`config.mk`:
```
export PLATFORM = ihp-sg13g2
export DESIGN_NAME = key_counter_ctrl
export DESIGN_NICKNAME = d
export VERILOG_FILES = /design/src/rtl/key_counter_ctrl.sv
export SDC_FILE = /design/constraint.sdc
export NUM_CORES = 1
export LEC_CHECK = 0
export ABC_AREA = 0
export ABC_CLOCK_PERIOD_IN_PS = 3900
export BUFFER_PORTS_ARGS = -buffer_cell sg13g2_buf_2
export CORE_MARGIN = 20
export CORE_UTILIZATION = 50
export DETAILED_ROUTE_END_ITERATION = 8
export PLACE_DENSITY = 0.67
export SYNTH_ARGS = -nofsm -noshare
export SYNTH_HDL_FRONTEND = slang
export SYNTH_SLANG_ARGS = --single-unit
```
`constraint.sdc`:
```
create_clock -name clk -period 3.9 [get_ports clk]
set_input_delay 0.78 -clock clk [delete_from_list [all_inputs] [get_ports clk]]
set_output_delay 0.78 -clock clk [all_outputs]
set_load 0.1 [all_outputs]
```
`src/rtl/key_counter_ctrl.sv`:
```
// Purpose: debounce two active-low keys and load/hex switches into a 5-bit up/down value plus display mode.
// Latency: a held key changes count DB_CYCLES+2 edges after the raw low is first sampled; switches take 3 edges.
// Backpressure: none; free-running control stage with no handshake, and every edge is evaluated.
//
// Ports:
//   clk, rst_n          system clock, asynchronous active-low reset
//   key_up_n, key_dn_n  raw active-low pushbuttons (increment / decrement)
//   sw_load, sw_val     raw load switch and 5-bit load value
//   sw_hex              raw display-mode switch
//   count               current value for the decoder value input
//   con                 display mode, 1 = hex, 0 = decimal
//   wrap_flag           one-cycle pulse on a wrap or on a blocked saturated step

// Per-key 2-FF synchronizer and debouncer. It emits a single-cycle press
// pulse on the same edge that the stable state falls from 1 to 0.
module key_debounce #(
  parameter int DB_CYCLES = 500000
) (
  input  logic clk,
  input  logic rst_n,
  input  logic raw_n,
  output logic press
);
  localparam int CW = (DB_CYCLES > 2) ? $clog2(DB_CYCLES) : 1;
  localparam logic [CW-1:0] CNT_MAX = CW'(DB_CYCLES - 1);

  logic          s1_q, s1_d;
  logic          s2_q, s2_d;
  logic          stable_q, stable_d;
  logic [CW-1:0] cnt_q, cnt_d;

  always_comb begin
    s1_d     = raw_n;
    s2_d     = s1_q;
    stable_d = stable_q;
    cnt_d    = '0;
    press    = 1'b0;
    if (s2_q != stable_q) begin
      // DB_CYCLES consecutive mismatching samples are needed before the
      // stable state follows; any matching sample restarts the count.
      if (cnt_q == CNT_MAX) begin
        stable_d = s2_q;
        cnt_d    = '0;
        press    = stable_q & ~s2_q;
      end else begin
        cnt_d = cnt_q + CW'(1);
      end
    end
  end

  always_ff @(posedge clk or negedge rst_n) begin
    if (!rst_n) begin
      s1_q     <= 1'b1;
      s2_q     <= 1'b1;
      stable_q <= 1'b1;
      cnt_q    <= '0;
    end else begin
      s1_q     <= s1_d;
      s2_q     <= s2_d;
      stable_q <= stable_d;
      cnt_q    <= cnt_d;
    end
  end
endmodule

module key_counter_ctrl #(
  parameter int DB_CYCLES = 500000,
  parameter int WRAP      = 1
) (
  input  logic       clk,
  input  logic       rst_n,
  input  logic       key_up_n,
  input  logic       key_dn_n,
  input  logic       sw_load,
  input  logic [4:0] sw_val,
  input  logic       sw_hex,
  output logic [4:0] count,
  output logic       con,
  output logic       wrap_flag
);
  logic       up_ev;
  logic       dn_ev;

  // Switch synchronizer bundle: {sw_hex, sw_load, sw_val[4:0]}.
  logic [6:0] sw_s1_q, sw_s1_d;
  logic [6:0] sw_s2_q, sw_s2_d;
  logic [4:0] count_q, count_d;
  logic       wrap_q, wrap_d;
  logic       con_q, con_d;

  logic       load_s;
  logic [4:0] val_s;
  logic       hex_s;

  key_debounce #(.DB_CYCLES(DB_CYCLES)) u_db_up (
    .clk   (clk),
    .rst_n (rst_n),
    .raw_n (key_up_n),
    .press (up_ev)
  );

  key_debounce #(.DB_CYCLES(DB_CYCLES)) u_db_dn (
    .clk   (clk),
    .rst_n (rst_n),
    .raw_n (key_dn_n),
    .press (dn_ev)
  );

  assign hex_s  = sw_s2_q[6];
  assign load_s = sw_s2_q[5];
  assign val_s  = sw_s2_q[4:0];

  always_comb begin
    sw_s1_d = {sw_hex, sw_load, sw_val};
    sw_s2_d = sw_s1_q;
    con_d   = hex_s;
    count_d = count_q;
    wrap_d  = 1'b0;
    if (load_s) begin
      // Loading overrides the keys; press events arriving now are lost.
      count_d = val_s;
    end else if (up_ev && dn_ev) begin
      count_d = count_q;
    end else if (up_ev) begin
      if (count_q == 5'd31) begin
        wrap_d  = 1'b1;
        count_d = (WRAP != 0) ? 5'd0 : 5'd31;
      end else begin
        count_d = count_q + 5'd1;
      end
    end else if (dn_ev) begin
      if (count_q == 5'd0) begin
        wrap_d  = 1'b1;
        count_d = (WRAP != 0) ? 5'd31 : 5'd0;
      end else begin
        count_d = count_q - 5'd1;
      end
    end
  end

  always_ff @(posedge clk or negedge rst_n) begin
    if (!rst_n) begin
      sw_s1_q <= '0;
      sw_s2_q <= '0;
      count_q <= '0;
      wrap_q  <= 1'b0;
      con_q   <= 1'b0;
    end else begin
      sw_s1_q <= sw_s1_d;
      sw_s2_q <= sw_s2_d;
      count_q <= count_d;
      wrap_q  <= wrap_d;
      con_q   <= con_d;
    end
  end

  assign count     = count_q;
  assign wrap_flag = wrap_q;
  assign con       = con_q;
endmodule

```
Word level (Yosys, flattened, before mapping)
Cells that the tools add are included.
{"block": "totals", "word_cells": 53, "ff_bits": 65, "in_bits": 11}
{"block": "classes", "n_reduce_logical": 6, "addsub": 4, "n_mux": 20, "n_eq_ne": 6, "bitwise": 4}
{"operator": "$mux 19", "count": 4}
{"operator": "$add 19x1->19 const B", "count": 2}
{"operator": "$eq 19x19->1 const B", "count": 2}
{"operator": "$mux 5", "count": 6}
{"operator": "$mux 1", "count": 10}
{"operator": "$reduce_and 2->1", "count": 3}
{"operator": "$add 5x1->5 const B", "count": 1}
{"operator": "$eq 5x5->1 const B", "count": 1}
{"operator": "$logic_not 5->1", "count": 1}
{"operator": "$sub 5x1->5 const B", "count": 1}
{"operator": "$reduce_bool 3->1", "count": 1}
{"operator": "$and 1x1->1", "count": 2}
{"operator": "$ne 1x1->1", "count": 2}
{"operator": "$ne 2x2->1 const B", "count": 1}
{"operator": "$not 1->1", "count": 2}
{"operator": "$logic_and 1x1->1", "count": 1}

Depth between registers and ports, before layout
Gate-level depths: netlist (run 1).
{"block": "logic_depth", "word_depth": 8, "depth_mapped": 8, "mapped_depth_nobuf": 6}

By module
Synthesis (run 1) repeated with hierarchy kept, for this count alone.
{"block": "hier_totals", "hier_cells": 287, "hier_area_um2": 5571.9}
{"module": "key_debounce", "seq_area_each_um2": 1077.8, "cells_per_inst": 111, "area_each_um2": 2010.4, "instances": 2}
{"module": "key_counter_ctrl", "seq_area_each_um2": 1028.8, "cells_per_inst": 65, "area_each_um2": 1551.2, "instances": 1}

Worst setup path after synthesis (run 1)
OpenSTA, ideal clock, no wires.
{"block": "synth_timing", "path_type": "register -> register", "from": "register count_q[0], in the netlist count[0]", "to": "register count_q[4], in the netlist count[4]", "slack_ns": 2.571, "required_time_ns": 3.767, "path_buffers": 0, "arrival_ns": 1.196, "stages_incl_launch_ff": 7, "synth_period_minus_slack_ns": 1.329, "path_cell_list": "dfrbpq_1 -> inv_1 -> and4_1 -> nand4_1 -> nor2_1 -> or4_1 -> nand4_1"}
{"block": "synth_via", "elab_chain_len": 6, "elab_cells_between_ends": 10, "classes_between": "add/sub: 2; eq/ne: 1; mux: 6; reduce/logical: 1"}
{"element": "from (decl)", "line": "87", "rtl": "logic [4:0] count_q, count_d;"}
{"element": "from (signal assigned)", "line": "151", "rtl": "count_q <= count_d;"}
{"element": "$sub 5x1->5 / $logic_not 5->1 (equally long branches)", "line": "136, 132"}
{"element": "$mux 5", "line": "132", "rtl": "if (count_q == 5'd0) begin"}
{"element": "$mux 5", "line": "131", "rtl": "end else if (dn_ev) begin"}
{"element": "$mux 5 (*)", "line": "124", "rtl": "end else if (up_ev) begin"}
{"element": "$mux 5 (*)", "line": "122", "rtl": "end else if (up_ev && dn_ev) begin"}
{"element": "$mux 5 (*)", "line": "119", "rtl": "if (load_s) begin"}
Mark *: on every way between the ends. The rest lies on a longest branch, timed or not. The select of a mux whose other input is x is not followed.
A chain may end at the register's enable or synchronous reset.

Worst setup path in the final report (run 1)
{"block": "layout_timing", "from": "register u_db_up.cnt_q[15]", "to": "register count_q[4], in the netlist count[4]"}
{"block": "layout_via", "elab_chain_len": 6, "elab_cells_between_ends": 10, "classes_between": "eq/ne: 2; mux: 5; reduce/logical: 3"}
{"element": "from (decl)", "line": "30", "rtl": "logic [CW-1:0] cnt_q, cnt_d;"}
{"element": "from (signal assigned)", "line": "61", "rtl": "cnt_q <= cnt_d;"}
{"element": "$eq 19x19->1 (*)", "line": "41", "rtl": "if (cnt_q == CNT_MAX) begin"}
{"element": "$mux 1 (*)", "line": "41"}
{"element": "$mux 1 (*)", "line": "38", "rtl": "if (s2_q != stable_q) begin"}
{"element": "$mux 5 / $logic_and 1x1->1 (equally long branches)", "line": "124, 122"}
{"element": "$mux 5 / $ne 2x2->1 (equally long branches)"}
{"element": "$mux 5 / $reduce_and 2->1 (equally long branches)"}
Marks and branches as above.

==> results.json, run 1 <==
{
  "place.gp.congestion": 0.4706,
  "crit_fanout": 7,
  "slew-limit-headroom_pct": 83.81,
  "grt_max_degree": 17,
  "h-tree-depth": 4,
  "whs_path_depth": 0,
  "cts_root_buf": "buf_4",
  "worstMarginPinSlew_ns": 0.4058,
  "synth_common_cells": "65 x dfrbpq_1, 49 x nor2_1, 24 x nand2_1, 20 x xnor2_1, 20 x xor2_1",
  "power_mw": 1.492,
  "synth_ff_type": "dfrbpq_1",
  "maxCapViolCount": 0,
  "period_needed_ns": 1.703,
  "setup_tns_ns": 0,
  "synthCells": 272,
  "drcViolationCount": 0,
  "crit_start": "u_db_up.cnt_q[15]$_DFF_PN0_",
  "hold_viol_final": 0,
  "synth_cell_types": 26,
  "grt_pass1_vias": 2000,
  "track_usage_pct": 5.098,
  "tap_cells": 0,
  "clock.fmax_mhz": 587.2,
  "ant_nets": 0,
  "yosysTopAreaCell": "dfrbpq_1",
  "finalSetupViolations": 0,
  "synthToLayoutAreaGrowth_pct": 12.92,
  "nets": 327,
  "io_pins": 18,
  "status": "finished, violations left",
  "slew_violations": 0,
  "synth.top_cell.area_share_pct": 60.46,
  "clkTransAtPathRegs_ns": 0.03,
  "reg2reg_slack_ns": 2.20,
  "syn_area_mm2": 0.005267,
  "cp_data_arrival_time_ns": 1.90,
  "endpoint": "count[4]$_DFFE_PN0P_",
  "timing.rr.start": "u_db_up.cnt_q[15]$_DFF_PN0_",
  "finish.utilization_pct": 59.19,
  "grt_first_pass_wirelength_mm": 11.43,
  "insertion_delay_ns": 0.33,
  "drv_fanout": 1,
  "peakVddDrop_uv": 3782,
  "critical_path_class": "flip-flop to flip-flop",
  "layout_worst_path_cycle_share_pct": 43.67,
  "rsz0062_at_grt": "false",
  "clockBufferDepth": 2,
  "gr-total-overflow": 0,
  "die_h_um": 142.6,
  "yosysMostFrequentCell": "dfrbpq_1",
  "postCtsHoldBufs": 0,
  "worstReg2RegEnd": "count[4]$_DFFE_PN0P_",
  "finClkSkew_ns": 0.002229,
  "yosysSeqAreaShare_pct": 60.46,
  "cts_sinks": 65,
  "avgSynthCellArea_um2": 19.36,
  "io_buffers": 17,
  "start_util_pct": 52.42,
  "core-area_mm2": 0.01005,
  "cts_buffers": 17,
  "synth_nets": 283,
  "avgViaCountPerCell": 5.784,
  "first_pass_iters": 4,
  "rows": 26,
  "p_per_area_mw_per_mm2": 250.8,
  "die_area_mm2": 0.02034,
  "antenna_cells": 0,
  "vias": 1903,
  "tritoncts": "done",
  "dpl.hpwl_mm": 4.943,
  "endpoint_kind": "flip-flop",
  "synth_area_leaders": "dfrbpq_1 60%, nor2_1 6.8%, xnor2_1 5.5%",
  "postCtsResizedCells": 0,
  "p_leak_nw": 286.7,
  "wl_per_cell_um": 20.86,
  "hp-class": "flip-flop to flip-flop",
  "finalWirelength_mm": 6.864,
  "violations": "fanout limit",
  "whs_ns": 0.1928,
  "drive_above_1_share_pct": 11.55,
  "postCtsSetupRepairBufs": 0,
  "antenna_found_initial": 0,
  "ys_warn_count": 1,
  "die-width_um": 142.6,
  "start_kind": "flip-flop",
  "worst-endpoint-required_ns": 4.10,
  "synth_seq_cells": 65,
  "rr_worst_depth": 6,
  "dr.first_iter.drc_count": 73
}
-- per-layer routing --
metal | global-route usage, % | vias up | routed length [um]
Metal5 | 0 | - | 0
Metal4 | 0 | 0 | 35
Metal3 | 8.004 | 12 | 2873
Metal2 | 12.99 | 827 | 3955
Metal1 | - | 1064 | -
-- worst min-delay path by stage --
stage / slack (ns) / startpoint / endpoint
3_3_place_gp: 0.18 / u_db_up.s1_q$_DFF_PN1_ / u_db_up.s2_q$_DFF_PN1_
5_1_grt: 0.20 / sw_s1_q[4]$_DFF_PN0_ / sw_s2_q[4]$_DFF_PN0_
6_report: 0.19 / sw_s2_q[6]$_DFF_PN0_ / con$_DFF_PN0_
2_1_floorplan: 0.18 / sw_s2_q[6]$_DFF_PN0_ / con$_DFF_PN0_
3_5_place_dp: 0.18 / sw_s1_q[4]$_DFF_PN0_ / sw_s2_q[4]$_DFF_PN0_
4_1_cts: 0.19 / sw_s2_q[6]$_DFF_PN0_ / con$_DFF_PN0_
-- cell type report --
class                      instances  area, um^2
clock buffer                      17       391.9
fill                             522        4101
multi-input combinational        189        1967
clock inverter                    15       81.65
inverter                          11       59.88
timing repair buffer              32       263.1
sequential                        65        3184
-- cells by family (layout without fill, tap and decap cells) --
kind of cell	Yosys count	in the layout	synth area share, %
xor+xnor	40	40	11.02
simple gates	139	139	23.84
compound gates	6	6	1.101
buf+inv	18	75	2.205
flops	65	65	60.46
mux	4	4	1.378
-- stage by stage --
stage | instances | cell area [um^2] | worst slack (ns)
detailed placement | 297 | 5474 | 1.985
CTS | 329 | 5948 | 2.213
global route | 329 | 5948 | 2.049
global placement | 297 | 5474 | 2.024
floorplan | 272 | 5267 | 2.571
finish | 329 | 5948 | 2.197
-- registers in the layout, summed over array words and instances, names as in the netlist, 5 cells and up --
name           flops
u_db_up.cnt_q     19
sw_s1_q            7
u_db_dn.cnt_q     19
sw_s2_q            7
count              5
-- cell usage in the layout, fill, tap and decap left out --
master / instances
buf_4: 1
nor2_1: 49
nor3_1: 3
and3_1: 1
nand3_1: 10
or4_1: 1
mux2_1: 4
and2_1: 4
nor4_1: 8
a22oi_1: 2
buf_8: 16
buf_2: 17
and4_1: 8
o21ai_1: 3
xnor2_1: 20
nand3b_1: 2
nand2_1: 24
nor2_2: 2
or2_1: 1
nor4_2: 2
buf_1: 15
nor2b_1: 5
inv_1: 26
nand2b_1: 6
nand4_1: 13
a21oi_1: 1
dfrbpq_1: 65
xor2_1: 20
-- critical path, stage by stage (launching register included) --
cell,delay [ns]
dfrbpq_1,0.22
nand3_1,0.11
nor4_1,0.31
nand4_1,0.45
nor4_2,0.27
or4_1,0.15
nand4_1,0.07
-- where the power goes --
group	internal [mW]	switching [mW]
Sequential	0.914	0.00898
Clock	0.320	0.189
Combinational	0.0170	0.0416
Total	1.25	0.240
No activity file was read; power rests on OpenSTA's default activity.
==> run 2: changes to the inputs <==
Settings changed: ABC_AREA 0 to 1, ABC_CLOCK_PERIOD_IN_PS 3900 to 1600.
Clock period 3.9 ns to 1.6 ns, I/O delays scaled along.
==> results.json, run 2 <==
{
  "synth_common_cells": "65 x dfrbpq_1, 52 x inv_1, 52 x nor2_1, 37 x nor3_1, 36 x nand2_1",
  "drv_fanout": 1,
  "synth_compound_area_share_pct": 2.743,
  "finClkSkew_ns": 0.005181,
  "clkTransAtPathRegs_ns": 0.03,
  "whs_ns": 0.08040,
  "rsz0062_at_grt": "true",
  "place.gp.congestion": 0.4826,
  "rr_worst_depth": 9,
  "slew_violations": 0,
  "endpoint_kind": "flip-flop",
  "avgViaCountPerCell": 5.619,
  "layout_worst_path_cycle_share_pct": 99.57,
  "dr.first_iter.drc_count": 105,
  "synth_ff_type": "dfrbpq_1",
  "first_pass_iters": 4,
  "synthCells": 322,
  "synthMuxAreaShare_pct": 0,
  "power_mw": 3.695,
  "tap_cells": 0,
  "synth_nets": 333,
  "wl_per_cell_um": 19.01,
  "finalWirelength_mm": 7.777,
  "postCtsHoldBufs": 0,
  "tritoncts": "done",
  "drcViolationCount": 0,
  "yosysSeqAreaShare_pct": 60.19,
  "synthToLayoutAreaGrowth_pct": 18.07,
  "gr-total-overflow": 0,
  "yosysMostFrequentCell": "dfrbpq_1",
  "fillerInstances": 503,
  "cts_sinks": 65,
  "synth_comb_area_leader": "simple AND/OR/NAND/NOR gates",
  "hold_viol_final": 0,
  "start_util_pct": 52.65,
  "nets": 407,
  "rows": 26,
  "yosysTopAreaCell": "dfrbpq_1",
  "track_usage_pct": 5.587,
  "ant_nets": 0,
  "slew-limit-headroom_pct": 90.91,
  "maxCapViolCount": 0,
  "wl_metal3_mm": 3.258,
  "grt_first_pass_wirelength_mm": 12.72,
  "violations": "fanout limit",
  "mostFrequentLayoutCell": "inv_1",
  "synth_seq_cells": 65,
  "hp-class": "input pin to flip-flop",
  "h-tree-depth": 4,
  "grt_max_degree": 17,
  "cp_data_arrival_time_ns": 1.80,
  "p_per_area_mw_per_mm2": 591.6,
  "die-width_um": 142.9,
  "critical_path_class": "flip-flop to flip-flop",
  "synthXorXnorAreaFrac_pct": 1.372,
  "clock.fmax_mhz": 627.7,
  "status": "finished, violations left",
  "p_leak_nw": 272.6,
  "wl_metal2_mm": 4.326,
  "layout_common_cells": "66 x inv_1, 63 x dfrbpq_1, 51 x nor2_1",
  "period_needed_ns": 1.593,
  "worst-endpoint-required_ns": 1.81,
  "sw_frac_of_total_pct": 17.06,
  "core-area_mm2": 0.01005,
  "synth.top_cell.area_share_pct": 60.19,
  "clockBufferDepth": 2,
  "finalSetupViolations": 0,
  "ys_warn_count": 1,
  "worstMarginPinSlew_ns": 0.2280,
  "antenna_cells": 0,
  "grt_pass1_vias": 2262,
  "p_comb_share_pct": 5.0,
  "whs_path_depth": 1,
  "cellInternalPower_mw": 3.065,
  "synth_cell_types": 22,
  "avgSynthCellArea_um2": 16.43,
  "synth_area_leaders": "dfrbpq_1 60%, nor2_1 7.1%, nor3_1 6.3%",
  "routed-wl-metal4_um": 192,
  "pwr-share-clk_pct": 34.0,
  "switchingPower_uw": 630.3,
  "syn_area_mm2": 0.005291,
  "die_h_um": 142.9,
  "crit_fanout": 4,
  "start_kind": "flip-flop",
  "io_buffers": 17,
  "top_regs": "u_db_dn.cnt_q: 19 flops, u_db_up.cnt_q: 19 flops",
  "io_pins": 18,
  "yosys.area_share.simple_pct": 29.90,
  "cts_buffers": 17,
  "peakVddDrop_uv": 5756,
  "vias": 2298,
  "die_area_mm2": 0.02041,
  "dpl.hpwl_mm": 5.550,
  "cts_root_buf": "buf_4",
  "insertion_delay_ns": 0.33,
  "antenna_found_initial": 0,
  "seqPwrFrac_pct": 61.0,
  "drive_above_1_share_pct": 13.20
}
run 2: cell types whose count changed in the layout (fill, tap and decap cells not counted), sizes merged, moves of 3 or more:
cell / change
nand3: +5
and4: -8
nor2b: +3
nor3: +40
inv: +41
nand4: -3
xor2: -17
buf: +26
mux2: -4
o21ai: +10
nand2: +12
xnor2: -18
nand2b: -4
run 2: routing by layer:
layer | part of all wire, % | track usage [%]
Metal5 | 0 | 0
Metal4 | 2.5 | 0
Metal3 | 42 | 8.958
Metal2 | 56 | 13.98
run 2: worst max-delay path: stages, from the launching register on:
cell      delay (ns)
dfrbpq_2        0.19
nand3_1         0.12
nor3_2          0.14
nand4_1         0.22
nor3_2          0.14
nand4_1         0.20
nor3_2          0.18
nand3_1         0.14
nand2_1         0.05
nor2b_2         0.09
run 2: area by class of cell:
class                      instances  area [um^2]  share of cell area, %
sequential                        65         3188                  51.03
multi-input combinational        202         1845                  29.54
timing repair buffer              58        455.4                  7.290
clock buffer                      17        391.9                  6.274
inverter                          52        284.9                  4.560
clock inverter                    15        81.65                  1.307
run 2: per-stage QoR:
step           setup slack (ns)  instances  TNS, ns  utilization (%)  cell area (um^2)
3_3_place_gp             0.1151        361        0            55.78              5605
2_1_floorplan            0.1629        322        0                -              5291
3_5_place_dp            0.02619        361        0            55.78              5605
6_report               0.006941        409        0            62.17              6247
4_1_cts                 0.01476        393        0            60.49              6078
5_1_grt                 -0.1386        409  -0.6376            62.17              6247
run 2: cell families (layout without fill, tap and decap cells):
logic type	Yosys count	after routing
AO/OA/AOI/OAI	16	16
AND/OR/NAND/NOR	181	181
flip-flops	65	65
buffers and inverters	55	142
XOR/XNOR	5	5
run 2: power groups by stage:
stage / clock [mW] / sequential, mW / combinational [mW]
6_report: 1.25 / 2.26 / 0.185
3_5_place_dp: 0 / 2.28 / 0.184
4_1_cts: 1.29 / 2.25 / 0.185
3_3_place_gp: 0 / 2.27 / 0.182
2_1_floorplan: 0 / 2.33 / 0.0622
5_1_grt: 1.36 / 2.26 / 0.202
run 2: worst paths after layout:
kind                                             from                     endpoint  slack [ns]
setup reg to reg           u_db_up.cnt_q[0]$_DFF_PN0_  u_db_up.cnt_q[18]$_DFF_PN0_       0.007
min in group asynchronous                       rst_n         count[2]$_DFFE_PN0P_        0.21
max in group asynchronous                       rst_n   u_db_dn.cnt_q[5]$_DFF_PN0_        0.89
hold / removal                              sw_val[3]         sw_s1_q[3]$_DFF_PN0_        0.08
hold reg to reg                  sw_s1_q[5]$_DFF_PN0_         sw_s2_q[5]$_DFF_PN0_        0.19
setup / recovery           u_db_up.cnt_q[0]$_DFF_PN0_  u_db_up.cnt_q[18]$_DFF_PN0_       0.007
run 2: what timing repair did:
item,in CTS,in global routing
setup buffers,0,16
resized for setup,0,11
endpoints found under the setup margin,0,11
==> run 3: changes to the inputs <==
Settings changed: RECOVER_POWER set to 100.
==> results.json, run 3 (synthesis results as in run 2) <==
{
  "drive_above_1_share_pct": 11.98,
  "whs_ns": 0.07973,
  "rr_worst_depth": 9,
  "setup_ws_ns": 0.008951,
  "top_regs": "u_db_dn.cnt_q: 19 flops, u_db_up.cnt_q: 19 flops",
  "clock.fmax_mhz": 628.5,
  "pre_cts_ws_ns": 0.02619,
  "rsz0062_at_grt": "true",
  "antenna_found_initial": 0,
  "layoutNonFillerInstCount": 409,
  "endpoint_kind": "flip-flop",
  "insertion_delay_ns": 0.33,
  "cpPeakStageDelay_ns": 0.21,
  "ant_nets": 0,
  "grt_first_pass_wirelength_mm": 12.72,
  "mostFrequentLayoutCell": "inv_1",
  "p_per_area_mw_per_mm2": 592.9,
  "slew_violations": 0,
  "timing.rr.start": "u_db_up.cnt_q[0]$_DFF_PN0_",
  "worst-endpoint-required_ns": 1.81,
  "hp-start": "sw_val[3]",
  "maxCapViolCount": 0,
  "hp-class": "input pin to flip-flop",
  "crit_chain": "nand3_1 > nor3_2 > nand4_1 > nor3_2 > nand4_1 > nor3_2 > nand3_1 > nand2_1 > nor2b_2",
  "vias": 2291,
  "first_pass_iters": 4,
  "antenna_cells": 0,
  "critical_path_class": "flip-flop to flip-flop",
  "track_usage_pct": 5.587,
  "synthToLayoutAreaGrowth_pct": 17.76,
  "drv_fanout": 1,
  "start_util_pct": 52.65,
  "whs_path_depth": 1,
  "finalSetupViolations": 0,
  "critPathTopFamily": "simple AND/OR/NAND/NOR gates",
  "grt_max_degree": 17,
  "avgViaCountPerCell": 5.601,
  "start_kind": "flip-flop",
  "cts_sinks": 65,
  "period_needed_ns": 1.591,
  "slowest_stage": "nand4_1",
  "grt_pass1_vias": 2262,
  "die_h_um": 142.9,
  "gr-total-overflow": 0,
  "violations": "fanout limit",
  "peakVddDrop_uv": 5755,
  "crit_fanout": 4,
  "grt.busiest_layer": "Metal2",
  "drcViolationCount": 0,
  "dpl.hpwl_mm": 5.550,
  "cts_root_buf": "buf_4",
  "gr-usage-metal2_pct": 13.98,
  "finalWirelength_mm": 7.785,
  "rows": 26,
  "p_leak_nw": 273.0,
  "slew-limit-headroom_pct": 90.97,
  "tap_cells": 0,
  "grtUsagemetal4_pct": 0,
  "wl_per_cell_um": 19.03,
  "cp_data_arrival_time_ns": 1.80,
  "place.gp.congestion": 0.4826,
  "setup_tns_ns": 0,
  "hold_viol_final": 0,
  "io_pins": 18,
  "die_area_mm2": 0.02041,
  "core-area_mm2": 0.01005,
  "status": "finished, violations left",
  "h-tree-depth": 4,
  "reg2reg_slack_ns": 0.009,
  "min_to": "sw_s1_q[3]$_DFF_PN0_",
  "clkTransAtPathRegs_ns": 0.03,
  "worstReg2RegEnd": "u_db_up.cnt_q[18]$_DFF_PN0_",
  "clockBufferDepth": 2,
  "io_buffers": 17,
  "layout_common_cells": "66 x inv_1, 63 x dfrbpq_1, 51 x nor2_1",
  "dr.first_iter.drc_count": 108,
  "placed_cells": 361,
  "final_area_mm2": 0.006231,
  "finClkSkew_ns": 0.005234,
  "critical_path_buf_inv_count": 0,
  "crit_top_cell": "nor3_2",
  "cts_buffers": 17,
  "die-width_um": 142.9,
  "tritoncts": "done",
  "fillerInstances": 507,
  "placed_cell_area_mm2": 0.005605,
  "worstMarginPinSlew_ns": 0.2265,
  "nets": 407,
  "grt_util_metal3_pct": 8.958,
  "layout_worst_path_cycle_share_pct": 99.44
}
## run 3: metal layers
metal	share of wire, %	routed length [um]
Metal5	0	0
Metal4	2.4	185
Metal3	42	3279
Metal2	55	4320
## run 3: power breakdown
part / switching (mW) / internal, mW
sequential: 0.0222 / 2.23
combinational: 0.133 / 0.0508
clock: 0.475 / 0.780
total: 0.630 / 3.06
## run 3: layout make-up
cell class | instances | area, um^2 | area share (%)
clock inverter | 15 | 81.65 | 1.310
inverter | 52 | 284.9 | 4.572
timing repair buffer | 58 | 450.0 | 7.222
sequential | 65 | 3188 | 51.16
multi-input combinational | 202 | 1834 | 29.44
clock buffer | 17 | 391.9 | 6.290
## run 3: worst register-to-register path: cells and delay by family (launching register included)
kind / cells / stage delay [ns]
flops: 1 / 0.19
simple gates: 9 / 1.28
## run 3: metrics by stage
step | power, mW | util, %
CTS | 3.725 | 60.49
floorplan | 2.393 | -
finish | 3.694 | 62.01
global placement | 2.457 | 55.78
global route | 3.815 | 62.01
detailed placement | 2.460 | 55.78
## run 3: what timing repair did
action / in CTS / in global routing
hold buffers: 0 / 0
endpoints found under the setup margin: 0 / 11
setup buffers: 0 / 16
gates resized for setup: 0 / 11
## run 3: worst max path at each step
stage / startpoint / end / slack, ns / depth (start not counted)
floorplan: u_db_up.cnt_q[0]$_DFF_PN0_ / u_db_up.cnt_q[18]$_DFF_PN0_ / 0.16 / 9
global placement: u_db_dn.cnt_q[0]$_DFF_PN0_ / u_db_dn.cnt_q[16]$_DFF_PN0_ / 0.12 / 9
detailed placement: u_db_up.cnt_q[0]$_DFF_PN0_ / u_db_up.cnt_q[18]$_DFF_PN0_ / 0.03 / 9
CTS: u_db_up.cnt_q[0]$_DFF_PN0_ / u_db_up.cnt_q[18]$_DFF_PN0_ / 0.01 / 9
global route: u_db_up.cnt_q[0]$_DFF_PN0_ / u_db_up.cnt_q[18]$_DFF_PN0_ / -0.14 / 9
finish: u_db_up.cnt_q[0]$_DFF_PN0_ / u_db_up.cnt_q[18]$_DFF_PN0_ / 0.009 / 9
